[src/rtl/fifo_wr_arbiter.sv]
// fifo_wr_arbiter
//   Shares the single write port of one Fifo (write clock domain) among
//   REQUESTERS producers. Arbitration is round-robin, and each grant can
//   accept at most BURST words before the grant is forced to rotate.
//
// Optional feature:
//   FIFO_WR_ARBITER_STATS_EN  When defined, `stalls` is a saturating count
//                             of full-blocked cycles. When not defined,
//                             `stalls` is tied to zero.
//
// Ports
//   clk     in   1                 single clock (= Fifo wrclk)
//   rst     in   1                 synchronous, active-high reset
//   req     in   REQUESTERS        req[i]: producer i presents a valid word
//   data    in   REQUESTERS*WIDTH  word of producer i at data[i*WIDTH +: WIDTH]
//   ack     out  REQUESTERS        one-hot; word of producer i consumed this cycle
//   grant   out  REQUESTERS        one-hot current owner, zero when idle
//   full    in   1                 Fifo full flag
//   wrena   out  1                 Fifo write enable
//   wrdata  out  WIDTH             Fifo write data
//   stalls  out  16                full-blocked cycle count (stats build only)
module fifo_wr_arbiter #(
  parameter int unsigned WIDTH      = 8,
  parameter int unsigned REQUESTERS = 4,
  parameter int unsigned BURST      = 4
) (
  input  logic                        clk,
  input  logic                        rst,
  input  logic [REQUESTERS-1:0]       req,
  input  logic [REQUESTERS*WIDTH-1:0] data,
  output logic [REQUESTERS-1:0]       ack,
  output logic [REQUESTERS-1:0]       grant,
  input  logic                        full,
  output logic                        wrena,
  output logic [WIDTH-1:0]            wrdata,
  output logic [15:0]                 stalls
);

  localparam int unsigned IW = (REQUESTERS > 1) ? $clog2(REQUESTERS) : 1;
  localparam int unsigned BW = $clog2(BURST + 1);

  typedef enum logic {
    S_IDLE = 1'b0,
    S_OWN  = 1'b1
  } state_e;

  state_e                state_q;
  logic [IW-1:0]         g_q;
  logic [IW-1:0]         ptr_q;
  logic [BW-1:0]         burst_q;
  logic [REQUESTERS-1:0] grant_q;

  logic [IW-1:0]         scan_start;
  logic [IW-1:0]         pick_d;
  logic                  pick_vld_d;
  logic [IW-1:0]         ptr_d;
  logic [REQUESTERS-1:0] pick_oh_d;
  logic                  own;
  logic                  burst_last;

  assign own        = (state_q == S_OWN);
  assign burst_last = (burst_q == BW'(BURST - 1));

  // The write path is combinational from the registered grant, so there is
  // no latency: a word is written in exactly the cycle its ack is high.
  assign wrena  = ~rst & own & req[g_q] & ~full;
  assign wrdata = data[32'(g_q)*WIDTH +: WIDTH];
  assign ack    = wrena ? grant_q : '0;
  assign grant  = grant_q;

  // Round-robin scan. From IDLE the scan starts at the pointer. While a
  // grant is held, it starts at g+1, so the current owner is checked last.
  always_comb begin
    scan_start = own ? IW'((32'(g_q) + 1) % REQUESTERS) : ptr_q;
    pick_d     = '0;
    pick_vld_d = 1'b0;
    for (int unsigned k = 0; k < REQUESTERS; k++) begin
      if (!pick_vld_d && req[(32'(scan_start) + k) % REQUESTERS]) begin
        pick_d     = IW'((32'(scan_start) + k) % REQUESTERS);
        pick_vld_d = 1'b1;
      end
    end
    ptr_d     = IW'((32'(pick_d) + 1) % REQUESTERS);
    pick_oh_d = REQUESTERS'(1) << pick_d;
  end

  // Arbitration FSM.
  always_ff @(posedge clk) begin
    if (rst) begin
      state_q <= S_IDLE;
      g_q     <= '0;
      ptr_q   <= '0;
      burst_q <= '0;
      grant_q <= '0;
    end else begin
      case (state_q)
        S_IDLE: begin
          if (pick_vld_d) begin
            state_q <= S_OWN;
            g_q     <= pick_d;
            ptr_q   <= ptr_d;
            burst_q <= '0;
            grant_q <= pick_oh_d;
          end
        end
        S_OWN: begin
          if (!req[g_q]) begin
            // The owner withdrew its request. This costs one bubble cycle
            // before the next owner is selected.
            burst_q <= '0;
            if (pick_vld_d) begin
              g_q     <= pick_d;
              ptr_q   <= ptr_d;
              grant_q <= pick_oh_d;
            end else begin
              state_q <= S_IDLE;
              grant_q <= '0;
            end
          end else if (wrena) begin
            if (burst_last) begin
              // req[g] is set here, so the pick is always valid. A sole
              // requester gets re-granted to itself with no bubble.
              g_q     <= pick_d;
              ptr_q   <= ptr_d;
              burst_q <= '0;
              grant_q <= pick_oh_d;
            end else begin
              burst_q <= burst_q + BW'(1);
            end
          end
          // When blocked by full, hold the owner and burst count so that
          // no word is dropped.
        end
        default: begin
          state_q <= S_IDLE;
          grant_q <= '0;
        end
      endcase
    end
  end

`ifdef FIFO_WR_ARBITER_STATS_EN
  logic [15:0] stalls_q;

  // Saturating count of cycles where a request is blocked by full.
  always_ff @(posedge clk) begin
    if (rst) begin
      stalls_q <= '0;
    end else if ((|req) && full && (stalls_q != 16'hFFFF)) begin
      stalls_q <= stalls_q + 16'd1;
    end
  end

  assign stalls = stalls_q;
`else
  assign stalls = 16'h0000;
`endif

endmodule

[config.mk]
export PLATFORM = asap7
export DESIGN_NAME = fifo_wr_arbiter
export DESIGN_NICKNAME = d
export VERILOG_FILES = /design/src/rtl/fifo_wr_arbiter.sv
export SDC_FILE = /design/constraint.sdc
export NUM_CORES = 1
export LEC_CHECK = 0
export BUFFER_PORTS_ARGS = -buffer_cell BUFx2_ASAP7_75t_R
export CAP_MARGIN = 20
export CORE_MARGIN = 0.5
export CORE_UTILIZATION = 51
export CORNER = WC
export DETAILED_ROUTE_END_ITERATION = 8
export GPL_TIMING_DRIVEN = 0
export HOLD_SLACK_MARGIN = 12.0
export PLACE_DENSITY = 0.92
export SETUP_SLACK_MARGIN = 50.0
export SYNTH_ARGS = -nofsm -noshare
export SYNTH_HDL_FRONTEND = slang
export SYNTH_SLANG_ARGS = --single-unit
[constraint.sdc]
# times in ps, capacitances in fF
create_clock -name clk -period 1200 [get_ports clk]
set_input_delay 60 -clock clk [delete_from_list [all_inputs] [get_ports clk]]
set_output_delay 60 -clock clk [all_outputs]
set_load 10 [all_outputs]
[asap7_excerpts/config.mk]
# Excerpt of asap7/config.mk
# A value set with ?= is a default, which the design's own settings replace.
export DONT_USE_CELLS          = *x1p*_ASAP7* *xp*_ASAP7*
export DONT_USE_CELLS          += SDF* ICG*
export PLACE_DENSITY ?= 0.60
export MIN_ROUTING_LAYER       ?= M2
export MIN_CLK_ROUTING_LAYER   ?= M4
export MAX_ROUTING_LAYER       ?= M7
[asap7_excerpts/tech.lef]
# Excerpt of asap7/lef/asap7_tech_1x_201209.lef
LAYER M1
  TYPE ROUTING ;
  DIRECTION VERTICAL ;
  PITCH 0.036 ;
  WIDTH 0.018 ;
END M1
LAYER M2
  TYPE ROUTING ;
  DIRECTION HORIZONTAL ;
  WIDTH 0.018 ;
  PITCH 0.045 0.036 ;
END M2
LAYER M3
  TYPE ROUTING ;
  DIRECTION VERTICAL ;
  PITCH 0.036 ;
  WIDTH 0.018 ;
END M3
LAYER M4
  TYPE ROUTING ;
  DIRECTION HORIZONTAL ;
  PITCH 0.048 ;
  WIDTH 0.024 ;
END M4
LAYER M5
  TYPE ROUTING ;
  DIRECTION VERTICAL ;
  PITCH 0.048 ;
  WIDTH 0.024 ;
END M5
LAYER M6
  TYPE ROUTING ;
  DIRECTION HORIZONTAL ;
  PITCH 0.064 ;
  WIDTH 0.032 ;
END M6
LAYER M7
  TYPE ROUTING ;
  DIRECTION VERTICAL ;
  PITCH 0.064 ;
  WIDTH 0.032 ;
  TYPE ROUTING ;
  DIRECTION VERTICAL ;
END M7
# Excerpt of asap7/lef/asap7sc7p5t_28_R_1x_220121a.lef
SITE asap7sc7p5t
  CLASS CORE ;
  SIZE 0.054 BY 0.270 ;
END asap7sc7p5t
[asap7_excerpts/setRC.tcl]
# Excerpt of asap7/setRC.tcl
# Resistance in kohm and capacitance in fF, per um of wire. Final timing uses extracted values instead.
set_layer_rc -layer M2 -resistance 4.62311E-02 -capacitance 1.84542E-01
set_layer_rc -layer M3 -resistance 3.63251E-02 -capacitance 1.53955E-01
set_layer_rc -layer M4 -resistance 2.03083E-02 -capacitance 1.89434E-01
set_layer_rc -layer M5 -resistance 1.93005E-02 -capacitance 1.71593E-01
set_layer_rc -layer M6 -resistance 1.18619E-02 -capacitance 1.76146E-01
set_layer_rc -layer M7 -resistance 1.25311E-02 -capacitance 1.47030E-01
set_wire_rc -signal -resistance 3.23151E-02 -capacitance 1.73323E-01
set_wire_rc -clock -resistance 5.13971E-02 -capacitance 1.44549E-01
[asap7_excerpts/cells.lib]
/* Parts of the Liberty data used for synthesis and timing (excerpt, values as in the source). It
   holds, for a selection of cell families, the type with the most instances after synthesis (run
   1). It also covers part of the worst setup path after layout (run 1). Delay tables are given for
   some arcs of that path, cut to the rows and columns near its slews and loads. Of an arc's
   conditions, only those that set its delay on the path are kept. All files have the units and
   conditions of the first. Everything else is left out. */
/* asap7/lib/NLDM/asap7sc7p5t_AO_RVT_SS_nldm_211120.lib.gz */
library (asap7sc7p5t_AO_RVT_SS_nldm_211120) {
  delay_model : table_lookup;
  capacitive_load_unit (1,ff);
  leakage_power_unit : "1pW";
  time_unit : "1ps";
  voltage_unit : "1V";
  input_threshold_pct_fall : 50;
  input_threshold_pct_rise : 50;
  nom_temperature : 100;
  nom_voltage : 0.63;
  output_threshold_pct_fall : 50;
  output_threshold_pct_rise : 50;
  slew_lower_threshold_pct_fall : 10;
  slew_lower_threshold_pct_rise : 10;
  slew_upper_threshold_pct_fall : 90;
  slew_upper_threshold_pct_rise : 90;
  operating_conditions (PVT_0P63V_100C) {
    process : 1;
    temperature : 100;
    voltage : 0.63;
  }
  cell (AO21x1_ASAP7_75t_R) {
    area : 0.08748;
    leakage_power () {
      value : 1595.57;
    }
    pin (Y) {
      direction : output;
      function : "(A1 * A2) + (B)";
    }
    pin (A1) {
      direction : input;
      capacitance : 0.514506;
      rise_capacitance : 0.514506;
      fall_capacitance : 0.50706;
    }
    pin (A2) {
      direction : input;
      capacitance : 0.528252;
      rise_capacitance : 0.528014;
      fall_capacitance : 0.528252;
    }
    pin (B) {
      direction : input;
      capacitance : 0.529141;
      rise_capacitance : 0.525341;
      fall_capacitance : 0.529141;
    }
  }
}
/* asap7/lib/NLDM/asap7sc7p5t_INVBUF_RVT_SS_nldm_220122.lib.gz */
library (asap7sc7p5t_INVBUF_RVT_SS_nldm_211120) {
  lu_table_template (delay_template_7x7_x1) {
    variable_1 : input_net_transition;
    variable_2 : total_output_net_capacitance;
  }
  cell (BUFx2_ASAP7_75t_R) {
    area : 0.0729;
    leakage_power () {
      value : 1885.9;
    }
    pin (Y) {
      direction : output;
      function : "A";
      timing () {
        related_pin : "A";
        timing_sense : positive_unate;
        timing_type : combinational;
        cell_rise (delay_template_7x7_x1) {
          index_1 ("20, 40");
          index_2 ("5.76, 11.52");
          values ( \
            "44.8399, 63.53", \
            "51.6744, 70.2806" \
          );
        }
      }
    }
    pin (A) {
      direction : input;
      capacitance : 0.5065;
      rise_capacitance : 0.5065;
      fall_capacitance : 0.506375;
    }
  }
  cell (BUFx3_ASAP7_75t_R) {
    area : 0.08748;
    pin (Y) {
      direction : output;
      function : "A";
      timing () {
        related_pin : "A";
        timing_sense : positive_unate;
        timing_type : combinational;
        cell_fall (delay_template_7x7_x1) {
          index_1 ("10, 20, 40, 80");
          index_2 ("5.76, 11.52");
          values ( \
            "35.4588, 45.4512", \
            "39.1304, 49.1311", \
            "46.0787, 56.0753", \
            "57.2445, 67.4644" \
          );
        }
      }
    }
    pin (A) {
      direction : input;
      capacitance : 0.587707;
      rise_capacitance : 0.587656;
      fall_capacitance : 0.587707;
    }
  }
  cell (INVx1_ASAP7_75t_R) {
    area : 0.04374;
    leakage_power () {
      value : 707.158;
    }
    pin (Y) {
      direction : output;
      function : "!A";
      timing () {
        related_pin : "A";
        timing_sense : negative_unate;
        timing_type : combinational;
        cell_fall (delay_template_7x7_x1) {
          index_1 ("40, 80, 160");
          index_2 ("0.72, 1.44");
          values ( \
            "17.9629, 23.5335", \
            "24.2246, 32.2549", \
            "32.7812, 43.8698" \
          );
        }
      }
    }
    pin (A) {
      direction : input;
      capacitance : 0.578766;
      rise_capacitance : 0.578766;
      fall_capacitance : 0.578112;
    }
  }
}
/* asap7/lib/NLDM/asap7sc7p5t_OA_RVT_SS_nldm_211120.lib.gz */
library (asap7sc7p5t_OA_RVT_SS_nldm_211120) {
  lu_table_template (delay_template_7x7_x1) {
    variable_1 : input_net_transition;
    variable_2 : total_output_net_capacitance;
  }
  cell (OA211x2_ASAP7_75t_R) {
    area : 0.11664;
    pin (Y) {
      direction : output;
      function : "(A1 * B * C) + (A2 * B * C)";
      timing () {
        related_pin : "C";
        timing_sense : positive_unate;
        timing_type : combinational;
        when : "(A1 * A2 * B)";
        cell_fall (delay_template_7x7_x1) {
          index_1 ("20, 40, 80");
          index_2 ("1.44, 2.88");
          values ( \
            "60.2558, 66.5479", \
            "67.6786, 73.9354", \
            "82.7357, 88.9136" \
          );
        }
      }
    }
    pin (A1) {
      direction : input;
      capacitance : 0.452518;
      rise_capacitance : 0.450054;
      fall_capacitance : 0.452518;
    }
    pin (A2) {
      direction : input;
      capacitance : 0.481403;
      rise_capacitance : 0.481403;
      fall_capacitance : 0.480953;
    }
    pin (B) {
      direction : input;
      capacitance : 0.364942;
      rise_capacitance : 0.364942;
      fall_capacitance : 0.359935;
    }
    pin (C) {
      direction : input;
      capacitance : 0.375156;
      rise_capacitance : 0.375156;
      fall_capacitance : 0.368269;
    }
  }
}
/* asap7/lib/NLDM/asap7sc7p5t_SEQ_RVT_SS_nldm_220123.lib */
library (asap7sc7p5t_SEQ_RVT_SS_nldm_220123) {
  lu_table_template (delay_template_7x7) {
    variable_1 : input_net_transition;
    variable_2 : total_output_net_capacitance;
  }
  cell (DFFHQNx1_ASAP7_75t_R) {
    area : 0.2916;
    leakage_power () {
      value : 3148.24;
    }
    pin (QN) {
      direction : output;
      function : "IQN";
      timing () {
        related_pin : "CLK";
        timing_sense : non_unate;
        timing_type : rising_edge;
        cell_rise (delay_template_7x7) {
          index_1 ("10, 20, 40");
          index_2 ("2.88, 5.76");
          values ( \
            "90.8545, 111.962", \
            "94.5251, 115.641", \
            "101.323, 122.435" \
          );
        }
      }
    }
    pin (CLK) {
      direction : input;
      capacitance : 0.446638;
      rise_capacitance : 0.446567;
      fall_capacitance : 0.446638;
    }
    pin (D) {
      direction : input;
      capacitance : 0.524726;
      rise_capacitance : 0.524726;
      fall_capacitance : 0.518657;
    }
    ff (IQN,IQNN) {
      clocked_on : "CLK";
      next_state : "!D";
    }
  }
}
/* asap7/lib/NLDM/asap7sc7p5t_SIMPLE_RVT_SS_nldm_211120.lib.gz */
library (asap7sc7p5t_SIMPLE_RVT_SS_nldm_211120) {
  lu_table_template (delay_template_7x7_x1) {
    variable_1 : input_net_transition;
    variable_2 : total_output_net_capacitance;
  }
  cell (AND2x2_ASAP7_75t_R) {
    area : 0.08748;
    leakage_power () {
      value : 2258.46;
    }
    pin (Y) {
      direction : output;
      function : "(A * B)";
    }
    pin (A) {
      direction : input;
      capacitance : 0.447496;
      rise_capacitance : 0.447496;
      fall_capacitance : 0.437154;
    }
    pin (B) {
      direction : input;
      capacitance : 0.490388;
      rise_capacitance : 0.489888;
      fall_capacitance : 0.490388;
    }
  }
  cell (NOR2x1_ASAP7_75t_R) {
    area : 0.08748;
    pin (Y) {
      direction : output;
      function : "(!A * !B)";
      timing () {
        related_pin : "B";
        timing_sense : negative_unate;
        timing_type : combinational;
        cell_rise (delay_template_7x7_x1) {
          index_1 ("20, 40, 80");
          index_2 ("0.72, 1.44");
          values ( \
            "16.5138, 21.2471", \
            "20.4932, 26.8619", \
            "25.4163, 33.7926" \
          );
        }
      }
    }
    pin (A) {
      direction : input;
      capacitance : 0.940205;
      rise_capacitance : 0.913092;
      fall_capacitance : 0.940205;
    }
    pin (B) {
      direction : input;
      capacitance : 0.955654;
      rise_capacitance : 0.955654;
      fall_capacitance : 0.953931;
    }
  }
  cell (OR3x1_ASAP7_75t_R) {
    area : 0.08748;
    pin (Y) {
      direction : output;
      function : "(A) + (B) + (C)";
      timing () {
        related_pin : "C";
        timing_sense : positive_unate;
        timing_type : combinational;
        cell_fall (delay_template_7x7_x1) {
          index_1 ("20, 40, 80");
          index_2 ("2.88, 5.76");
          values ( \
            "60.8392, 76.32", \
            "64.4735, 79.9924", \
            "70.8082, 86.4769" \
          );
        }
      }
    }
    pin (A) {
      direction : input;
      capacitance : 0.549179;
      rise_capacitance : 0.549179;
      fall_capacitance : 0.548439;
    }
    pin (B) {
      direction : input;
      capacitance : 0.510903;
      rise_capacitance : 0.504309;
      fall_capacitance : 0.510903;
    }
    pin (C) {
      direction : input;
      capacitance : 0.511424;
      rise_capacitance : 0.50249;
      fall_capacitance : 0.511424;
    }
  }
}
Use of the excerpt's cells after synthesis (run 1) --
Cells by type:
- AO21x1 | number 25, area 2.187 µm²
- BUFx2 | number 22, area 1.604 µm²
- AND2x2 | number 21, area 1.837 µm²
- INVx1 | number 19, area 0.831 µm²
- DFFHQNx1 | number 12, area 3.499 µm²
- NOR2x1 | number 7, area 0.612 µm²
- OR3x1 | number 6, area 0.525 µm²
- OA211x2 | number 5, area 0.583 µm²
- BUFx3 | number 1, area 0.087 µm²
- types not in the excerpt (21) | number 65, area 6.838 µm²
- total | number 183, area 18.604 µm²

Slew, load and delay along the final worst setup path (run 1) --
Extracted parasitics: loads include the wires, and delays are computed at the effective capacitance, not at the whole load.
Launch: path type register to output, clock arrival at the launching flip-flop 62.2 ps
Arcs:
- DFFHQNx1 | timing arc CLK -> QN, edges rise -> rise, input wire delay 0.0 ps, slew at the input 36.7 ps, fanout 4, load capacitance 3.11 fF, arc delay 101.7 ps
- INVx1 | timing arc A -> Y, edges rise -> fall, input wire delay 0.3 ps, slew at the input 62.6 ps, fanout 2, load capacitance 1.19 fF, arc delay 26.0 ps
- BUFx3 | timing arc A -> Y, edges fall -> fall, input wire delay 0.1 ps, slew at the input 27.2 ps, fanout 10, load capacitance 6.45 fF, arc delay 42.6 ps
- OA211x2 | timing arc C -> Y, edges fall -> fall, input wire delay 0.4 ps, slew at the input 29.6 ps, fanout 2, load capacitance 1.25 fF, arc delay 63.0 ps
- OR3x1 | timing arc C -> Y, edges fall -> fall, input wire delay 0.1 ps, slew at the input 23.0 ps, fanout 5, load capacitance 3.50 fF, arc delay 64.5 ps
- OR3x1 | timing arc C -> Y, edges fall -> fall, input wire delay 0.3 ps, slew at the input 47.5 ps, fanout 5, load capacitance 4.81 fF, arc delay 75.9 ps
- NOR2x1 | timing arc B -> Y, edges fall -> rise, input wire delay 0.6 ps, slew at the input 61.9 ps, fanout 1, load capacitance 0.66 fF, arc delay 22.6 ps
- BUFx2 | timing arc A -> Y, edges rise -> rise, input wire delay 0.1 ps, slew at the input 29.0 ps, fanout 1, load capacitance 10.17 fF, arc delay 61.6 ps
End of the path: arrival 522.9 ps, required time 1140.0 ps, slack 617.1 ps

==> reports/summary.log, run 1 <==
[grt] vias in the first global route 1,638
[timing] setup tns final 0 ps
[critical_path] data required time at the worst endpoint 1140 ps
[cells_and_area] number of filler instances in the final layout 212
[yosys] post-synthesis sequential element count 12
[die] number of standard-cell rows in the floorplan 22
[timing] setup repair after global routing missed its margin no
[timing] clock period minus worst slack 582.9 ps
[grt] pin count of the biggest net entering global routing 11
[timing] final count of negative-setup-slack endpoints 0
[die] starting utilization of the core area 0.5225
[route] wire length on M3 171 um
[yosys] portion of synthesized cell area occupied by the leading cell type 0.1881
[timing] highest achievable clock rate 1715 MHz
[timing] final worst hold slack 33.39 ps
[yosys] synth warn 1
[clocking] later-pin clock latency in the skew report 62 ps
[route] vias post-DR 1,742
[placement] number of port buffers 54
[yosys] Syn Inst Count 183
[placement] post-detailed-placement cell area 24.48 sq um
[timing] headroom to the max-slew limit 0.7414
[timing] final hold vios 0
[timing] worst-margin pin slew 82.75 ps
[cells_and_area] NumNets Final 296
[critical_path] worst path arrival time 523 ps
[yosys] list of most frequent post-synthesis cells 25 x AO21x1, 22 x BUFx2, 21 x AND2x2
[power_and_ir_drop] Static Leak 308.4 nW
[cells_and_area] growth of design area from synthesis to finish 33.39%
[route] drt total wl 380 um
[yosys] Compound-Gate Fraction of Synth Area 0.3119
[die] placeable core region 35.60 sq um
[yosys] area of the mapped netlist 18.60 sq um
[cells_and_area] # diodes 0
[route] number of remaining DRC errors 0
[clocking] CTS tree done
[outcome] result of the run complete, no violations
[yosys] post-synthesis cell type with the largest combined area DFFHQNx1
[clocking] cell at the root of the clock tree BUFx2
[clocking] CTS hold repair buffers 0
[min_path] kind of path behind the tightest hold check input pin to flop
[power_and_ir_drop] worst-case vdd ir drop 749.4 uV
[clocking] clock-pin slew reported for the worst setup and hold paths after clock tree synthesis 37 ps
[clocking] buffers from clock root to sink, at most 2
[timing] Final Skew 4.859 ps
[grt] wire length of the first global-routing pass 648 um
[route] number of design-rule violations left by the first detailed-router iteration 40
[critical_path] critical path type flop to primary output
[grt] gr ovfl total 0
[grt] GRT Resource Usage Total 0.09938
[yosys] dominant combinational cell family by area after synthesis simple AND/OR/NAND/NOR gates
[route] Pre-antenna DRT Iters 2
[cells_and_area] final core utilization 0.6970
[yosys] leading post-synthesis cells by cell area DFFHQNx1 19%, AO21x1 12%, AND2x2 9.9%, BUFx2 8.6%, OA21x2 6.6%
[cells_and_area] fraction of layout instances using a drive strength above 1 0.5469
[clocking] H-tree depth 1
[die] Die Ht 7.039 um
[die] Die W 7.039 um
[placement] DP Wirelength 317.8 um
[yosys] cell with the most instances after synthesis AO21x1
[timing] final-report max-slew violation count 0
[route] routed wire length per instance 1.267 um
[yosys] share of the yosys chip area belonging to registers 0.1881
[yosys] unique cell type count in the Yosys netlist 30
[yosys] Adder-Cell Fraction of Synth Area 0
[route] M2 Routed Length 138 um
[die] Die Outline Area 49.55 sq um
[yosys] async set-reset flop share out of synthesis 0
[critical_path] element type at the critical path end primary output
[yosys] share of the synthesized netlist area taken by xor and xnor gates 0.01803
[yosys] post-synthesis area per instance 0.1017 sq um
[yosys] top flip-flop cell by instance count after synthesis DFFHQNx1
[route] wire length on M4 45 um
[route] Vias per Instance 5.807
[yosys] fraction of the mapped netlist area in simple logic gates 0.3158
[die] I/O pins 72
[cells_and_area] post-route cell area 24.82 sq um
[route] Antenna Nets Post-Route 0
[clocking] Inserted Clock Buffers 3
[critical_path] kind of launch point of the worst setup path flop
[critical_path] highest net fanout along the worst path 10
[power_and_ir_drop] power after layout 0.00005410 W
[power_and_ir_drop] Power Dens Cells 2180 nW/um^2
[flow_run] max-cap viol count 0
[timing] share of the clock period used by the worst path 0.4858
[clocking] CTS resizes 0
[clocking] number of sinks on the clock net 12
[placement] Routability Congestion 0.4916
[clocking] buffer count from post-CTS setup fixing 0
[cells by family (layout without fill, tap and decap cells)]
family	after synthesis	in the layout
and+or+nand+nor	65	65
AOI/OAI and AO/OA	56	56
buffers and inverters	47	105
DFF	12	12
xor gates and xnor gates	2	2
other	1	16
[final cells by class]
cell class,instances,area (sq um),share of cell area
sequential,12,3.499,0.1410
inverter,21,0.9477,0.03819
timing repair buffer,54,3.937,0.1586
tap,44,1.283,0.05170
clock buffer,4,0.3353,0.01351
buffer,26,2.100,0.08461
tie,16,0.6998,0.02820
multi-input combinational,123,12.01,0.4841
[per-layer routing]
metal  GRT usage  part of all wire  up-vias
M4       0.03547              0.12       45
M3        0.1914              0.45      134
M1             -                 -      725
M5       0.04039             0.066        0
M7             0                 0        -
M6             0                 0        0
M2        0.2188              0.36      838
[sequential cells by signal (all words and copies together), names as in the netlist]
register / flops
grant: 4
burst_q: 3
own: 1
ptr_q: 2
g_q: 2
[where the power goes]
group | internal, W | leakage, nW | total (W) | switching [W]
clock | 0.00000317 | 4.71 | 0.00000639 | 0.00000321
combinational | 0.0000146 | 271 | 0.0000355 | 0.0000206
sequential | 0.0000112 | 33.0 | 0.0000122 | 0.00000102
[worst paths after layout]
kind,from,to,slack [ps],cells past startpoint
setup / recovery,g_q[1],ack[1],617,7
hold / removal,rst,g_q[0],33,2
setup reg to reg,g_q[1],ptr_q[0],715,8
hold reg to reg,burst_q[2],burst_q[2],92,2
[layout by cell type (no fill, tap or decap), types with 6 or more instances in the layout]
cell type and count:
AND2x2 21, AO21x1 25, BUFx2 79, DFFHQNx1 12
INVx1 19, NAND2x1 7, NOR2x1 7, OA21x2 12
OR2x2 12, OR3x1 6, TIELOx1 16
[critical path, stage by stage, from the launching register on]
cell and delay (ps):
DFFHQNx1 102, INVx1 26, BUFx3 43, OA211x2 63
OR3x1 65, OR3x1 76, NOR2x1 23, BUFx2 62
[stage by stage]
stage / std cells / setup WS (ps)
3_3_place_gp: 296 / 695.1
6_report: 300 / 617.1
4_1_cts: 300 / 616.6
2_1_floorplan: 198 / 711.7
3_5_place_dp: 296 / 692.2
5_1_grt: 300 / 595.5
Power figures use the tool's default switching activity.
==> inputs of run 2 (changes only) <==
--- a/config.mk
+++ b/config.mk
@@ -8,12 +8,12 @@
 export BUFFER_PORTS_ARGS = -buffer_cell BUFx2_ASAP7_75t_R
 export CAP_MARGIN = 20
 export CORE_MARGIN = 0.5
-export CORE_UTILIZATION = 51
+export CORE_UTILIZATION = 43
 export CORNER = WC
 export DETAILED_ROUTE_END_ITERATION = 8
 export GPL_TIMING_DRIVEN = 0
 export HOLD_SLACK_MARGIN = 12.0
-export PLACE_DENSITY = 0.92
+export PLACE_DENSITY = 0.83
 export SETUP_SLACK_MARGIN = 50.0
 export SYNTH_ARGS = -nofsm -noshare
 export SYNTH_HDL_FRONTEND = slang
==> constraint.sdc (replaced) <==
# times in ps, capacitances in fF
create_clock -name clk -period 480 [get_ports clk]
set_input_delay 24 -clock clk [delete_from_list [all_inputs] [get_ports clk]]
set_output_delay 24 -clock clk [all_outputs]
set_load 10 [all_outputs]
==> reports/summary.log, run 2 (synthesized netlist as in run 1, its figures left out) <==
[critical_path] data required time at the worst endpoint 456 ps
[critical_path] number of buffers and inverters on the critical path 2
[die] Die Ht 7.577 um
[placement] number of port buffers 54
[critical_path] critical path cell sequence BUFx6f > NAND2x1 > OA211x2 > OR3x1 > OR3x2 > NOR2x1 > BUFx6f
[route] wire length on M3 224 um
[route] drt total wl 462 um
[critical_path] critical path type flop to primary output
[route] vias post-DR 1,890
[grt] wire length of the first global-routing pass 721 um
[power_and_ir_drop] Static Leak 419.7 nW
[timing] highest achievable clock rate 2152 MHz
[route] routed wire length per instance 1.430 um
[critical_path] highest net fanout along the worst path 6
[route] Vias per Instance 5.851
[die] Die Outline Area 57.41 sq um
[timing] worst-margin pin slew 81.27 ps
[grt] GRT Resource Usage Total 0.09759
[die] starting utilization of the core area 0.4394
[clocking] later-pin clock latency in the skew report 59 ps
[timing] headroom to the max-slew limit 0.7460
[timing] final hold vios 0
[critical_path] element type at the critical path end primary output
[route] M2 Routed Length 160 um
[timing] setup repair after global routing missed its margin yes
[min_path] kind of path behind the tightest hold check input pin to flop
[cells_and_area] most frequent standard cell in the layout excluding fill and tap cells BUFx2
[critical_path] CP delay by family, top simple AND/OR/NAND/NOR gates
[critical_path] cell type of the slowest stage on the worst timing path DFFHQNx1
[flow_run] max-cap viol count 0
[critical_path] biggest cell delay along the critical path 84 ps
[placement] cell count after placement 300
[timing] share of the clock period used by the worst path 0.9680
[grt] pin count of the biggest net entering global routing 11
[placement] Routability Congestion 0.5384
[clocking] buffers from clock root to sink, at most 2
[timing] setup tns final 0 ps
[clocking] clock-pin slew reported for the worst setup and hold paths after clock tree synthesis 33 ps
[critical_path] kind of launch point of the worst setup path flop
[outcome] result of the run complete, no violations
[die] Die W 7.577 um
[route] number of remaining DRC errors 0
[cells_and_area] commonest non-fill, non-tap cells in the layout 73 x BUFx2, 25 x AO21x1, 20 x BUFx6f
[die] I/O pins 72
[cells_and_area] growth of design area from synthesis to finish 57.05%
[clocking] Inserted Clock Buffers 3
[cells_and_area] flip-flop count of the largest register after layout 4
[cells_and_area] NumNets Final 316
[route] Antenna Nets Post-Route 0
[critical_path] cell repeated most along the worst path BUFx6f
[clocking] H-tree depth 1
[cells_and_area] fraction of layout instances using a drive strength above 1 0.5855
[grt] gr ovfl total 0
[power_and_ir_drop] worst-case vdd ir drop 1098 uV
[placement] DP Wirelength 317.5 um
[timing] clock period minus worst slack 464.6 ps
[cells_and_area] Post-Layout Cell Count 323
[die] number of standard-cell rows in the floorplan 24
[timing] final-report max-slew violation count 0
[cells_and_area] # diodes 0
[clocking] number of sinks on the clock net 12
[die] placeable core region 42.34 sq um
[route] number of design-rule violations left by the first detailed-router iteration 28
[clocking] cell at the root of the clock tree BUFx2
[timing] final count of negative-setup-slack endpoints 0
[route] Pre-antenna DRT Iters 2
[timing] Final Skew 3.437 ps
[grt] vias in the first global route 1,718
[route] wire length on M4 60 um
[power_and_ir_drop] Power Dens Cells 5364 nW/um^2
[clocking] CTS tree done
[critical_path] worst path arrival time 441 ps
run 2: changes by cell type in the layout (fill, tap and decap cells not counted):
cell,delta
BUFx6f,+18
AND2x2,-11
AND2x4,+11
BUFx2,-6
BUFx12f,+5
BUFx3,+4
BUFx4f,-2
INVx1,-1
INVx2,+1
OR3x1,-1
OR3x2,+1
run 2: final cells by class:
| cell class | count | area (sq um) |
|---|---|---|
| repair buffers | 74 | 7.130 |
| fillers | 221 | 13.12 |
| plain buffers | 26 | 2.639 |
| multi-input cells | 123 | 12.67 |
| well taps | 48 | 1.400 |
| flip-flops and latches | 12 | 3.499 |
| clock buffers | 3 | 0.2187 |
| inverters | 21 | 0.9623 |
| tie cells | 16 | 0.6998 |
run 2: path summary, 6_finish.rpt:
kind / from / endpoint / slack [ps] / cells past startpoint
max: g_q[0] / ack[1] / 15 / 7
min: full / burst_q[0] / 22 / 3
max reg2reg: g_q[1] / grant[3] / 30 / 9
min reg2reg: burst_q[2] / burst_q[2] / 91 / 2
run 2: worst min-delay path, stage by stage:
cell	delay, ps
BUFx2	26
OR2x2	32
AOI211x1	23
run 2: power breakdown:
part	switching, W	internal (W)
logic	0.0000574	0.0000563
registers	0.00000244	0.0000280
clock network	0.00000710	0.00000501
run 2: timing repair:
item / 4_1_cts / 5_1_grt
hold buffers: 2 / 0
gates resized for setup: 55 / 21
setup buffers: 12 / 4
pin swaps: 7 / 16
cloned: 2 / 0
endpoints found under the setup margin: 21 / 21
endpoints found under the hold margin: 5 / 0
run 2: through the flow:
step	setup WS [ps]	utilization	instance area (sq um)	power [W]	hold slack [ps]
after floorplan	27.42	-	19.26	0.0001053	54.67
after global placement	7.222	0.5809	24.60	0.0001192	71.02
after detailed placement	6.410	0.5809	24.60	0.0001196	71.25
after CTS	19.90	0.6594	27.92	0.0001488	23.32
after global routing	2.094	0.6901	29.22	0.0001611	20.61
final	15.37	0.6901	29.22	0.0001567	22.38
run 2: metal layers:
metal / GRT usage / part of all wire
M6: 0 / 0
M3: 0.2001 / 0.48
M5: 0.02822 / 0.035
M2: 0.2104 / 0.35
M4: 0.03195 / 0.13
M7: 0 / 0
==> inputs of run 3 (changes only) <==
--- a/config.mk
+++ b/config.mk
@@ -7,6 +7,7 @@
 export LEC_CHECK = 0
 export BUFFER_PORTS_ARGS = -buffer_cell BUFx2_ASAP7_75t_R
 export CAP_MARGIN = 20
+export CORE_ASPECT_RATIO = 1.4
 export CORE_MARGIN = 0.5
 export CORE_UTILIZATION = 43
 export CORNER = WC
==> reports/summary.log, run 3 (synthesized netlist as in run 1, its figures left out) <==
[outcome] result of the run complete, no violations
[timing] headroom to the max-slew limit 0.7430
[clocking] number of sinks on the clock net 12
[cells_and_area] growth of design area from synthesis to finish 49.69%
[clocking] later-pin clock latency in the skew report 61 ps
[clocking] buffers from clock root to sink, at most 2
[timing] final hold vios 0
[grt] gr ovfl total 0
[route] drt total wl 427 um
[cells_and_area] fraction of layout instances using a drive strength above 1 0.5876
[grt] vias in the first global route 1,744
[clocking] clock-pin slew reported for the worst setup and hold paths after clock tree synthesis 36 ps
[grt] pin count of the biggest net entering global routing 11
[timing] Final Skew 4.196 ps
[route] Antenna Nets Post-Route 0
[timing] clock period minus worst slack 472.4 ps
[route] Vias per Instance 5.555
[die] Die W 6.559 um
[cells_and_area] final core utilization 0.6688
[timing] final-report max-slew violation count 0
[power_and_ir_drop] Power Dens Cells 5312 nW/um^2
[clocking] Inserted Clock Buffers 3
[cells_and_area] flip-flop count of the largest register after layout 4
[route] vias post-DR 1,833
[route] number of remaining DRC errors 0
[cells_and_area] number of filler instances in the final layout 238
[route] Pre-antenna DRT Iters 2
[placement] number of port buffers 54
[placement] Routability Congestion 0.5104
[timing] worst-margin pin slew 82.23 ps
[flow_run] max-cap viol count 0
[timing] final count of negative-setup-slack endpoints 0
[route] routed wire length per instance 1.294 um
[die] placeable core region 41.64 sq um
[die] number of standard-cell rows in the floorplan 28
[cells_and_area] most frequent standard cell in the layout excluding fill and tap cells BUFx2
[critical_path] critical path type flop to primary output
[critical_path] worst path arrival time 448 ps
[power_and_ir_drop] Static Leak 381.1 nW
[clocking] cell at the root of the clock tree BUFx2
[clocking] CTS tree done
[die] starting utilization of the core area 0.4468
[critical_path] element type at the critical path end primary output
[grt] wire length of the first global-routing pass 693 um
[critical_path] highest net fanout along the worst path 5
[die] I/O pins 72
[clocking] H-tree depth 1
[timing] setup tns final 0 ps
[critical_path] kind of launch point of the worst setup path flop
[min_path] kind of path behind the tightest hold check input pin to flop
[die] Die Outline Area 57.61 sq um
[grt] GRT Resource Usage Total 0.09101
[die] Die Ht 8.783 um
[timing] setup repair after global routing missed its margin yes
[timing] share of the clock period used by the worst path 0.9841
[route] number of design-rule violations left by the first detailed-router iteration 23
[critical_path] data required time at the worst endpoint 456 ps
[timing] highest achievable clock rate 2117 MHz
[placement] DP Wirelength 327.7 um
[cells_and_area] NumNets Final 314
[cells_and_area] commonest non-fill, non-tap cells in the layout 75 x BUFx2, 25 x AO21x1, 20 x AND2x2
[cells_and_area] # diodes 0
[power_and_ir_drop] worst-case vdd ir drop 2631 uV
-- run 3: cell types whose count changed in the layout (fill, tap and decap cells not counted), sizes merged --
cell	before	now
BUF	103	102
-- run 3: metal layers --
layer	up-vias	wire length, um	track usage
M3	131	218	0.2044
M5	0	14	0.02476
M4	30	57	0.02753
M2	911	137	0.1771
M1	761	-	-
M7	-	0	0
M6	0	0	0
-- run 3: layout make-up --
type                    instances  area (sq um)  share of cell area
multi-input cells             123         12.20              0.4382
repair buffers                 72         5.861              0.2105
flip-flops and latches         12         3.499              0.1257
plain buffers                  26         2.654             0.09529
well taps                      56         1.633             0.05864
inverters                      21        0.9623             0.03455
tie cells                      16        0.6998             0.02513
clock buffers                   4        0.3353             0.01204
-- run 3: stage by stage --
stage / std cells / worst slack (ps) / hold WS [ps] / area, sq um / power (W)
final: 330 / 7.639 / 15.73 / 27.85 / 0.0001479
after global routing: 330 / -3.521 / 16.14 / 27.85 / 0.0001522
after CTS: 324 / -7.757 / 15.55 / 27.13 / 0.0001440
after detailed placement: 308 / 2.155 / 71.68 / 24.83 / 0.0001196
after global placement: 308 / 2.082 / 71.79 / 24.83 / 0.0001191
after floorplan: 198 / 27.42 / 54.67 / 19.26 / 0.0001053
-- run 3: worst paths after layout --
kind	to	cells past startpoint	from	slack (ps)
max	ack[0]	7	g_q[1]	8
min	burst_q[0]	3	full	16
max reg2reg	grant[1]	8	own	43
min reg2reg	burst_q[2]	2	burst_q[2]	94
-- run 3: what timing repair did --
action / 4_1_cts / 5_1_grt
hold buffers: 2 / 0
gates resized for setup: 34 / 12
hold endpoints to repair: 5 / 0
setup buffers: 10 / 6
endpoints found under the setup margin: 21 / 22
pin swaps: 7 / 9
-- run 3: worst max-delay path, cell delays in order, from the launching register on --
cell      delay [ps]
DFFHQNx1          91
INVx1             27
BUFx6f            30
OA211x2           53
OR3x1             49
OR3x2             72
NOR2x1            26
BUFx6f            39
-- run 3: where the power goes --
group | switching, W | leakage [nW] | internal, W
combinational | 0.0000545 | 343 | 0.0000467
sequential | 0.00000246 | 33.0 | 0.0000280
clock | 0.00000794 | 4.71 | 0.00000794
